<file path="src/rtl/fetch_pkg.sv">
// Shared types and constants for the instruction-fetch sequencer.
package fetch_pkg;

    localparam int PC_W = 32;

    localparam logic [PC_W-1:0] HALT_WORD_DEFAULT = 32'hFFFF_FFFF;
    localparam logic [PC_W-1:0] RESET_PC_DEFAULT  = 32'h0000_0000;

    typedef enum logic [1:0] {
        IDLE  = 2'd0,
        FETCH = 2'd1,
        HALT  = 2'd2
    } fetch_state_t;

endpackage

</file>
<file path="src/rtl/fetch_pc_next.sv">
// Next-PC selection for the fetch sequencer: reset, branch redirect, sequential step or hold.
module fetch_pc_next
    import fetch_pkg::*;
#(
    parameter logic [PC_W-1:0] RESET_PC = RESET_PC_DEFAULT,
    parameter logic [PC_W-1:0] PC_STEP  = 32'd1
) (
    input  logic             rst_i,
    input  fetch_state_t     state_i,
    input  logic [PC_W-1:0]  pc_i,
    input  logic             branch_valid_i,
    input  logic [PC_W-1:0]  branch_target_i,
    input  logic             out_of_range_i,
    input  logic             slot_free_i,
    input  logic             halt_det_i,
    output logic [PC_W-1:0]  pc_next_o
);

    always_comb begin
        pc_next_o = pc_i;
        if (rst_i) begin
            pc_next_o = RESET_PC;
        end else if (state_i == FETCH) begin
            // Advance only when a real instruction is captured this cycle.
            if (branch_valid_i) begin
                pc_next_o = branch_target_i;
            end else if (!out_of_range_i && slot_free_i && !halt_det_i) begin
                pc_next_o = pc_i + PC_STEP;
            end
        end
    end

endmodule

</file>
<file path="src/rtl/imem_fetch_ctrl.sv">
// Instruction fetch sequencer: PC, one-entry fetch register with valid/ready, branch flush, fault, halt.
// Optional performance counters enabled by defining IMEM_FETCH_PERF_EN.
module imem_fetch_ctrl
    import fetch_pkg::*;
#(
    parameter int               IMEM_DEPTH = 32,
    parameter logic [PC_W-1:0]  RESET_PC   = RESET_PC_DEFAULT,
    parameter logic [PC_W-1:0]  PC_STEP    = 32'd1,
    parameter logic [31:0]      HALT_WORD  = HALT_WORD_DEFAULT
) (
    input  logic             clk,
    input  logic             rst,
    input  logic             start,
    output logic [PC_W-1:0]  pc_address,
    input  logic [31:0]      instruction_set,
    output logic [31:0]      if_instr,
    output logic [PC_W-1:0]  if_pc,
    output logic             if_valid,
    input  logic             if_ready,
    input  logic             branch_valid,
    input  logic [PC_W-1:0]  branch_target,
    output logic             busy,
    output logic             halted,
    output logic             fault
`ifdef IMEM_FETCH_PERF_EN
   ,output logic [31:0]      fetch_count,
    output logic [31:0]      stall_count
`endif
);

    localparam logic [PC_W-1:0] DEPTH_PC = PC_W'(IMEM_DEPTH);

    fetch_state_t     state_q, state_d;
    logic [PC_W-1:0]  pc_q, pc_d;
    logic [31:0]      if_instr_q, if_instr_d;
    logic [PC_W-1:0]  if_pc_q, if_pc_d;
    logic             if_valid_q, if_valid_d;
    logic             fault_q, fault_d;

    logic slot_free;
    logic out_of_range;
    logic halt_det;
    logic capture;

    assign slot_free    = !if_valid_q || if_ready;
    assign out_of_range = (pc_q >= DEPTH_PC);
    assign halt_det     = (instruction_set == HALT_WORD);

    fetch_pc_next #(
        .RESET_PC (RESET_PC),
        .PC_STEP  (PC_STEP)
    ) u_pc_next (
        .rst_i           (rst),
        .state_i         (state_q),
        .pc_i            (pc_q),
        .branch_valid_i  (branch_valid),
        .branch_target_i (branch_target),
        .out_of_range_i  (out_of_range),
        .slot_free_i     (slot_free),
        .halt_det_i      (halt_det),
        .pc_next_o       (pc_d)
    );

    always_comb begin
        state_d    = state_q;
        if_instr_d = if_instr_q;
        if_pc_d    = if_pc_q;
        if_valid_d = if_valid_q;
        fault_d    = fault_q;
        capture    = 1'b0;
        case (state_q)
            IDLE: begin
                if (start) begin
                    state_d = FETCH;
                end
            end
            FETCH: begin
                if (branch_valid) begin
                    if_valid_d = 1'b0;
                end else if (out_of_range) begin
                    fault_d    = 1'b1;
                    state_d    = HALT;
                    if_valid_d = if_valid_q && !if_ready;
                end else if (slot_free) begin
                    // The halt word terminates fetch and is never handed to decode.
                    if (halt_det) begin
                        state_d    = HALT;
                        if_valid_d = 1'b0;
                    end else begin
                        capture    = 1'b1;
                        if_instr_d = instruction_set;
                        if_pc_d    = pc_q;
                        if_valid_d = 1'b1;
                    end
                end
            end
            HALT: begin
                if (if_valid_q && if_ready) begin
                    if_valid_d = 1'b0;
                end
            end
            default: begin
                state_d = IDLE;
            end
        endcase
    end

    always_ff @(posedge clk) begin
        pc_q <= pc_d;
        if (rst) begin
            state_q    <= IDLE;
            if_instr_q <= '0;
            if_pc_q    <= '0;
            if_valid_q <= 1'b0;
            fault_q    <= 1'b0;
        end else begin
            state_q    <= state_d;
            if_instr_q <= if_instr_d;
            if_pc_q    <= if_pc_d;
            if_valid_q <= if_valid_d;
            fault_q    <= fault_d;
        end
    end

    assign pc_address = pc_q;
    assign if_instr   = if_instr_q;
    assign if_pc      = if_pc_q;
    assign if_valid   = if_valid_q;
    assign busy       = (state_q == FETCH);
    assign halted     = (state_q == HALT);
    assign fault      = fault_q;

`ifdef IMEM_FETCH_PERF_EN
    logic [31:0] fetch_count_q;
    logic [31:0] stall_count_q;

    function automatic logic [31:0] sat_inc(input logic [31:0] v);
        return (v == 32'hFFFF_FFFF) ? v : v + 32'd1;
    endfunction

    always_ff @(posedge clk) begin
        if (rst) begin
            fetch_count_q <= '0;
            stall_count_q <= '0;
        end else begin
            if (capture) begin
                fetch_count_q <= sat_inc(fetch_count_q);
            end
            if ((state_q == FETCH) && if_valid_q && !if_ready) begin
                stall_count_q <= sat_inc(stall_count_q);
            end
        end
    end

    assign fetch_count = fetch_count_q;
    assign stall_count = stall_count_q;
`else
    logic unused_capture;
    assign unused_capture = capture;
`endif

endmodule

</file>
<file path="config.mk">
export PLATFORM = ihp-sg13g2
export DESIGN_NAME = imem_fetch_ctrl
export DESIGN_NICKNAME = d
export VERILOG_FILES = /design/src/rtl/fetch_pkg.sv /design/src/rtl/fetch_pc_next.sv /design/src/rtl/imem_fetch_ctrl.sv
export SDC_FILE = /design/constraint.sdc
export NUM_CORES = 1
export LEC_CHECK = 0
export BUFFER_PORTS_ARGS = -buffer_cell sg13g2_buf_4
export CORE_MARGIN = 30
export CORE_UTILIZATION = 25
export CTS_CLUSTER_DIAMETER = 200
export DETAILED_ROUTE_END_ITERATION = 10
export GPL_TIMING_DRIVEN = 0
export PLACE_DENSITY = 0.51
export SYNTH_ARGS = -nofsm -noshare
export SYNTH_HDL_FRONTEND = slang
export SYNTH_SLANG_ARGS = --single-unit
</file>
<file path="constraint.sdc">
create_clock -name clk -period 2 [get_ports clk]
set_clock_uncertainty 0.1 [all_clocks]
set_input_delay 0.4 -clock clk [delete_from_list [all_inputs] [get_ports clk]]
set_output_delay 0.4 -clock clk [all_outputs]
set_load 0.005 [all_outputs]
</file>
==> key figures, run 1 <==
Clock tree
  – Root Buffer: buf_8
  – H-tree lvl count: 4
  – Clock slew at reported path FFs: 0.03 ns
  – CTS Sinks: 100
  – Clock tree buffer depth: 2
  – # hold bufs at CTS: 0
  – Worst-Skew Late Latency: 0.31 ns
  – CTS buffer count: 17
  – CTS tree: built

Placed design
  – Placed Cells incl. Taps: 745
  – # port buffers: 167
  – Dpl hpwl: between 15 and 20 mm
  – Routability cong.: 0.5728
  – Setup WS pre-CTS: -0.4926 ns

Power and ir drop
  – Pwr dens: 418.3 nW/µm²
  – Peak VDD IR: 0.006277 V
  – Static Leakage: between 1 and 1.5 µW
  – Overall power: 5125 µW

Floorplan
  – Num rows: 47
  – Die ar.: 57,010 µm²
  – Top-level port count: 169
  – Die H: between 200 and 250 µm
  – Core area: 31,640 µm²
  – Initial core utilization: 25.25%
  – Die X-Extent: 238.8 µm
  – Tapcells: 0

Yosys
  – Most used flip-flop cell after synthesis: dfrbpq_1
  – Cell Area, Synth: 7989 µm²
  – FF+latch count, synth: 100
  – Synthesized area per cell: 17.64 µm²
  – YS warnings: 1
  – Seq/Total Area, Yosys: about three fifths
  – Combinational family with the most area after synthesis: simple AND/OR/NAND/NOR gates
  – Cells after Synth: roughly 450
  – Synth area leader: dfrbpq_1
  – Compound-Gate Fraction of Synth Area: 11.51%
  – Count leader, synth: nand2_1
  – Area share of and/or/nand/nor cells after synthesis: 23.03%
  – Largest cells by area after synthesis: dfrbpq_1, nand2_1, a21oi_1
  – Xor-xnor portion of the synthesized cell area: 0%
  – Post-synth top cells: nand2_1, dfrbpq_1, a21oi_1
  – Multiplexer share of the synthesized area: 0.2271%
  – Area share of the largest cell type after synthesis: 61.32%
  – Cell variety after synth: 28

Worst setup path
  – Crit path largest cell delay: ~0.25 ns
  – WP depth: 11
  – FF-to-FF path depth: 11
  – Buf+Inv Stages, Crit Path: 5
  – Worst EP arrival: 1.94 ns
  – Crit start category: register
  – Highest-delay cell along the critical path: dfrbpq_1
  – Worst setup EP type: register
  – WP data required: 2.07 ns
  – CP cell instances: nor4_2 -> nand4_1 -> buf_4 -> nor2_2 -> and4_2 -> buf_8 -> buf_2 -> buf_8 -> buf_2 -> nand2_1 -> a21oi_1
  – R2R setup slack: 0.13 ns
  – R2r startpoint: pc_address[18]$_SDFFE_PP0P_
  – Crit path kind: reg -> reg
  – FF-to-FF End: if_instr[10]$_SDFFE_PP0P_
  – CP top delay family: simple AND/OR/NAND/NOR gates
  – Worst-path fanout max: 8

Routing
  – WL final: 23.29 mm
  – DR vias/cell: ~5.2
  – Post-route Metal2 wirelength: 12.45 mm
  – Iteration-0 DRC Markers: 133
  – WL Metal3: 10.64 mm
  – Metal4 wire len: 202 µm
  – Drt wl/cell: about 30 µm
  – Via count: 4,002
  – Remaining DRCs: 0
  – Initial DRT Pass Iterations: 4
  – Antenna Nets Post-Route: 0

Timing
  – Worst slew margin: about 90%
  – Final period util: 93.58%
  – Worst slew pin tran: 0.2317 ns
  – Final Critical Period: ~1.9 ns
  – Pins over their fanout limit: 1
  – Final hold vios: 0
  – RSZ-0062 raised after global routing: no
  – Final Max Slew Viols: 0
  – Fmax achieved: 534.3 MHz
  – Setup violators final: 0
  – Worst setup margin: 0.1283 ns

Cells and area
  – Final-layout fill cell count: 1,981
  – Layout area overhead: 53.37%
  – Multi-input logic area: 2859 µm²
  – Reg area: 4899 µm²
  – Layout cell share with drive strength beyond 1: 27.16%
  – Final net count: 836
  – ANT cells: 0
  – Fin cells: 777

Hold path
  – Hold Startpoint: branch_target[21]
  – Hold/Removal Path Class: in -> reg
  – Hold EP: pc_address[21]$_SDFFE_PP0P_
  – Hold depth: 3

Global route
  – Total track usage: 5.495%
  – First-pass GRT wire length: 34.53 mm
  – Overflow after GRT: 0
  – Largest net degree at the start of global routing: 17
  – Antenna violations before repair: 0
  – Vias in the first global route: 4,470

Job
  – Max cap viols: 0

Run status
  – Failing checks: max-fanout violations
  – Status: finished with violations
-- how the worst max path moves through the flow --
| stage | end | slack, ns | startpoint |
|---|---|---|---|
| final | if_instr[10]$_SDFFE_PP0P_ | 0.13 | pc_address[18]$_SDFFE_PP0P_ |
| after global routing | if_instr[5]$_SDFFE_PP0P_ | 0.003 | pc_address[18]$_SDFFE_PP0P_ |
| after CTS | if_instr[29]$_SDFFE_PP0P_ | 0.03 | instruction_set[13] |
| after detailed placement | if_instr[29]$_SDFFE_PP0P_ | -0.49 | instruction_set[21] |
| after global placement | if_pc[29]$_SDFFE_PP0P_ | -0.22 | instruction_set[21] |
| after floorplan | pc_address[0]$_SDFFE_PP0P_ | 0.48 | instruction_set[14] |
-- sequential cells by signal, summed over array words and instances, names as in the netlist --
signal	flops
pc_address	32
if_pc	32
state_q	2
if_instr	32
if_valid	1
fault	1
-- report_power, final --
| group | internal (µW) | switching, µW |
|---|---|---|
| combinational | 226 | 217 |
| clock | 1220 | 628 |
| sequential | 2790 | 42.0 |
-- tightest hold or removal path: stages --
cell,delay (ns)
buf_4,0.06
nand2_1,0.03
a21oi_1,0.05
-- cells by family after synthesis --
group	after synthesis
other	1
and+or+nand+nor	222
DFF	100
AOI/OAI and AO/OA	97
buffers and inverters	32
muxes	1
-- routing by layer --
layer   track usage [%]  share of wire [%]
Metal5                0                  0
Metal4                0               0.87
Metal3            9.131                 46
Metal2            13.27                 53
-- area by class of cell --
type | instances | share of cell area, %
clock buffer | 17 | 6.116
clock inverter | 12 | 0.5331
inverter | 5 | 0.2221
buffer | 27 | 2.266
tie | 100 | 5.923
multi-input combinational | 320 | 23.34
sequential | 100 | 39.98
timing repair buffer | 196 | 21.62
-- cells in the final DEF (no fill, tap or decap) --
| cell | count |
|---|---|
| a21o_1 | 1 |
| a21oi_1 | 78 |
| a221oi_1 | 6 |
| a22oi_1 | 2 |
| and2_1 | 32 |
| and4_1 | 1 |
| and4_2 | 1 |
| buf_1 | 41 |
| buf_16 | 16 |
| buf_2 | 9 |
| buf_4 | 169 |
| buf_8 | 5 |
| dfrbpq_1 | 100 |
| inv_1 | 17 |
| mux2_1 | 1 |
| nand2_1 | 122 |
| nand2_2 | 1 |
| nand2b_1 | 4 |
| nand3_1 | 4 |
| nand3b_1 | 1 |
| nand4_1 | 14 |
| nor2_1 | 13 |
| nor2_2 | 2 |
| nor2b_1 | 4 |
| nor2b_2 | 1 |
| nor3_1 | 5 |
| nor4_1 | 1 |
| nor4_2 | 7 |
| o21ai_1 | 10 |
| or2_1 | 7 |
| or4_1 | 2 |
| tiehi | 100 |
-- per-stage QoR --
step / setup TNS [ns] / cell area [µm²] / hold slack, ns / util [%]
after global routing: 0 / 12250 / 0.1165 / 38.73
after floorplan: 0 / 8707 / 0.1625 / -
after detailed placement: -21.32 / 11320 / 0.1681 / 35.78
after global placement: -8.881 / 11130 / 0.1668 / 35.18
after CTS: 0 / 12190 / 0.1475 / 38.54
final: 0 / 12250 / 0.1626 / 38.73
-- repair_timing --
| item | in CTS | in global routing |
|---|---|---|
| resized for setup | 5 | 7 |
| setup buffers | 3 | 0 |
| endpoints found under the setup margin | 41 | 37 |
| pin swaps | 2 | 1 |
(Power assumes the default switching activity.)
==> run 2: changes to the inputs <==
Clock period 2 ns to 2.1 ns, I/O delays scaled along.
==> key figures, run 2 (synthesized netlist as in run 1, its figures left out) <==
Timing
  – Worst slew pin tran: 0.2545 ns (+0.02286 ns)
  – Setup violators final: 0 (unchanged)
  – Pins over their fanout limit: 1 (unchanged)
  – Final Max Slew Viols: 0 (unchanged)
  – Final hold vios: 0 (unchanged)
  – RSZ-0062 raised after global routing: no
  – Fmax achieved: 515.0 MHz (-3.6%)
  – Worst slew margin: 89.85% (-0.91 points)
  – Sum Neg Setup Slack: 0 ns (unchanged)
  – Final period util: 92.46% (-1.1 points)
  – Final Critical Period: 1.942 ns (+0.07002 ns)

Floorplan
  – Core area: 31,640 µm² (unchanged)
  – Num rows: 47 (unchanged)
  – Die H: 238.8 µm (unchanged)
  – Initial core utilization: 25.25% (unchanged)
  – Tapcells: 0 (unchanged)
  – Top-level port count: 169 (unchanged)
  – Die ar.: 57,010 µm² (unchanged)
  – Die X-Extent: 238.8 µm (unchanged)

Global route
  – Overflow after GRT: 0 (unchanged)
  – Vias in the first global route: 4,464 (-0.13%)
  – Total track usage: 5.498% (about the same)
  – Antenna violations before repair: 0 (unchanged)
  – Largest net degree at the start of global routing: 17 (unchanged)
  – First-pass GRT wire length: 34.55 mm (about the same)

Power and ir drop
  – Pwr dens: 399.2 nW/µm² (-4.6%)
  – Static Leakage: 1.296 µW (about the same)
  – Peak VDD IR: 0.005978 V (-4.8%)
  – Overall power: 4877 µW (-4.8%)

Routing
  – Metal4 wire len: 269 µm (+33%)
  – WL Metal3: 10.65 mm (+0.12%)
  – Post-route Metal2 wirelength: 12.34 mm (-0.91%)
  – Antenna Nets Post-Route: 0 (unchanged)
  – Initial DRT Pass Iterations: 4 (unchanged)
  – Iteration-0 DRC Markers: 171 (+29%)
  – DR vias/cell: 5.160 (+0.17%)
  – Via count: 4,009 (+0.17%)
  – WL final: 23.26 mm (-0.14%)
  – Drt wl/cell: 29.94 µm (-0.14%)
  – Remaining DRCs: 0 (unchanged)

Clock tree
  – Clock tree buffer depth: 2 (unchanged)
  – CTS buffer count: 17 (unchanged)
  – CTS tree: built
  – CTS Sinks: 100 (unchanged)
  – Clock slew at reported path FFs: 0.03 ns (about the same)
  – # hold bufs at CTS: 0 (unchanged)
  – Worst-Skew Late Latency: 0.31 ns (about the same)
  – H-tree lvl count: 4 (unchanged)
  – Root Buffer: buf_8

Worst setup path
  – Worst EP arrival: 2.01 ns (+0.07 ns)
  – Crit path kind: reg -> reg
  – WP data required: 2.17 ns (+0.10 ns)
  – Crit start category: register
  – Worst setup EP type: register
  – Worst-path fanout max: 8 (unchanged)
  – R2R setup slack: 0.16 ns (+0.03 ns)

Run status
  – Failing checks: max-fanout violations
  – Status: finished with violations

Cells and area
  – Layout area overhead: 52.92%
  – Commonest non-fill, non-tap cell in the layout: buf_4
  – Layout cell share with drive strength beyond 1: 26.51% (-0.64 points)
  – Final net count: 836 (unchanged)
  – Final-layout fill cell count: 1,988 (+0.35%)
  – ANT cells: 0 (unchanged)
  – Most frequent cells in the layout: buf_4, nand2_1, dfrbpq_1, tiehi, a21oi_1

Placed design
  – Routability cong.: 0.5728 (unchanged)
  – # port buffers: 167 (unchanged)
  – Dpl hpwl: 19.80 mm (unchanged)

Job
  – Max cap viols: 0 (unchanged)

Hold path
  – Hold/Removal Path Class: reg -> reg
## run 2: cell types whose count changed in the layout (fill, tap and decap cells not counted)
cell	delta
buf_1	+2
nor4_2	-3
buf_2	-2
nor4_1	+3
## run 2: power breakdown
| part | internal (µW) | switching, µW |
|---|---|---|
| Combinational | 212 | 207 |
| Sequential | 2660 | 38.6 |
| Clock | 1160 | 598 |
## run 2: worst paths after layout
| check | startpoint | endpoint | depth (start not counted) |
|---|---|---|---|
| hold / removal | if_pc[12]$_SDFFE_PP0P_ | if_pc[12]$_SDFFE_PP0P_ | 1 |
| setup reg to reg | pc_address[6]$_SDFFE_PP0P_ | if_instr[5]$_SDFFE_PP0P_ | 11 |
| hold reg to reg | if_pc[12]$_SDFFE_PP0P_ | if_pc[12]$_SDFFE_PP0P_ | 1 |
| setup / recovery | pc_address[6]$_SDFFE_PP0P_ | if_instr[5]$_SDFFE_PP0P_ | 11 |
## run 2: repair_timing
action,CTS,global route
resized for setup,3,4
setup buffers,1,2
pin swaps,1,2
endpoints found under the setup margin,24,24
## run 2: through the flow
step / cells / util (%) / hold slack, ns / instance area (µm²) / worst slack [ns]
after global placement: 719 / 35.18 / 0.1668 / 11130 / -0.1369
after floorplan: 552 / - / 0.1625 / 8707 / 0.5607
after global routing: 777 / 38.61 / 0.1365 / 12220 / 0.01108
after CTS: 775 / 38.45 / 0.1675 / 12170 / 0.03883
final: 777 / 38.61 / 0.1722 / 12220 / 0.1583
after detailed placement: 745 / 35.78 / 0.1681 / 11320 / -0.4126
## run 2: final cells by class
type / instances / area (µm²) / share of cell area [%]
buffer: 27 / 277.6 / 2.272
clock buffer: 17 / 749.3 / 6.134
clock inverter: 12 / 65.32 / 0.5347
inverter: 5 / 27.22 / 0.2228
multi-input combinational: 320 / 2827 / 23.14
timing repair buffer: 196 / 2645 / 21.65
sequential: 100 / 4899 / 40.10
tie: 100 / 725.8 / 5.941
## run 2: per-layer routing
layer | GRT usage, % | share of wire [%] | up-vias
Metal5 | 0 | 0 | -
Metal3 | 9.137 | 46 | 37
Metal4 | 0 | 1.2 | 0
Metal1 | - | - | 2160
Metal2 | 13.28 | 53 | 1812
## run 2: critical path: stages (launching register included)
cell and delay [ns]:
dfrbpq_1 0.21, nor4_1 0.21, nand4_1 0.14, buf_4 0.12, nor2_2 0.13, and4_2 0.25, buf_8 0.10, buf_2 0.13
buf_8 0.10, buf_1 0.14, nand2_1 0.10, a21oi_1 0.08
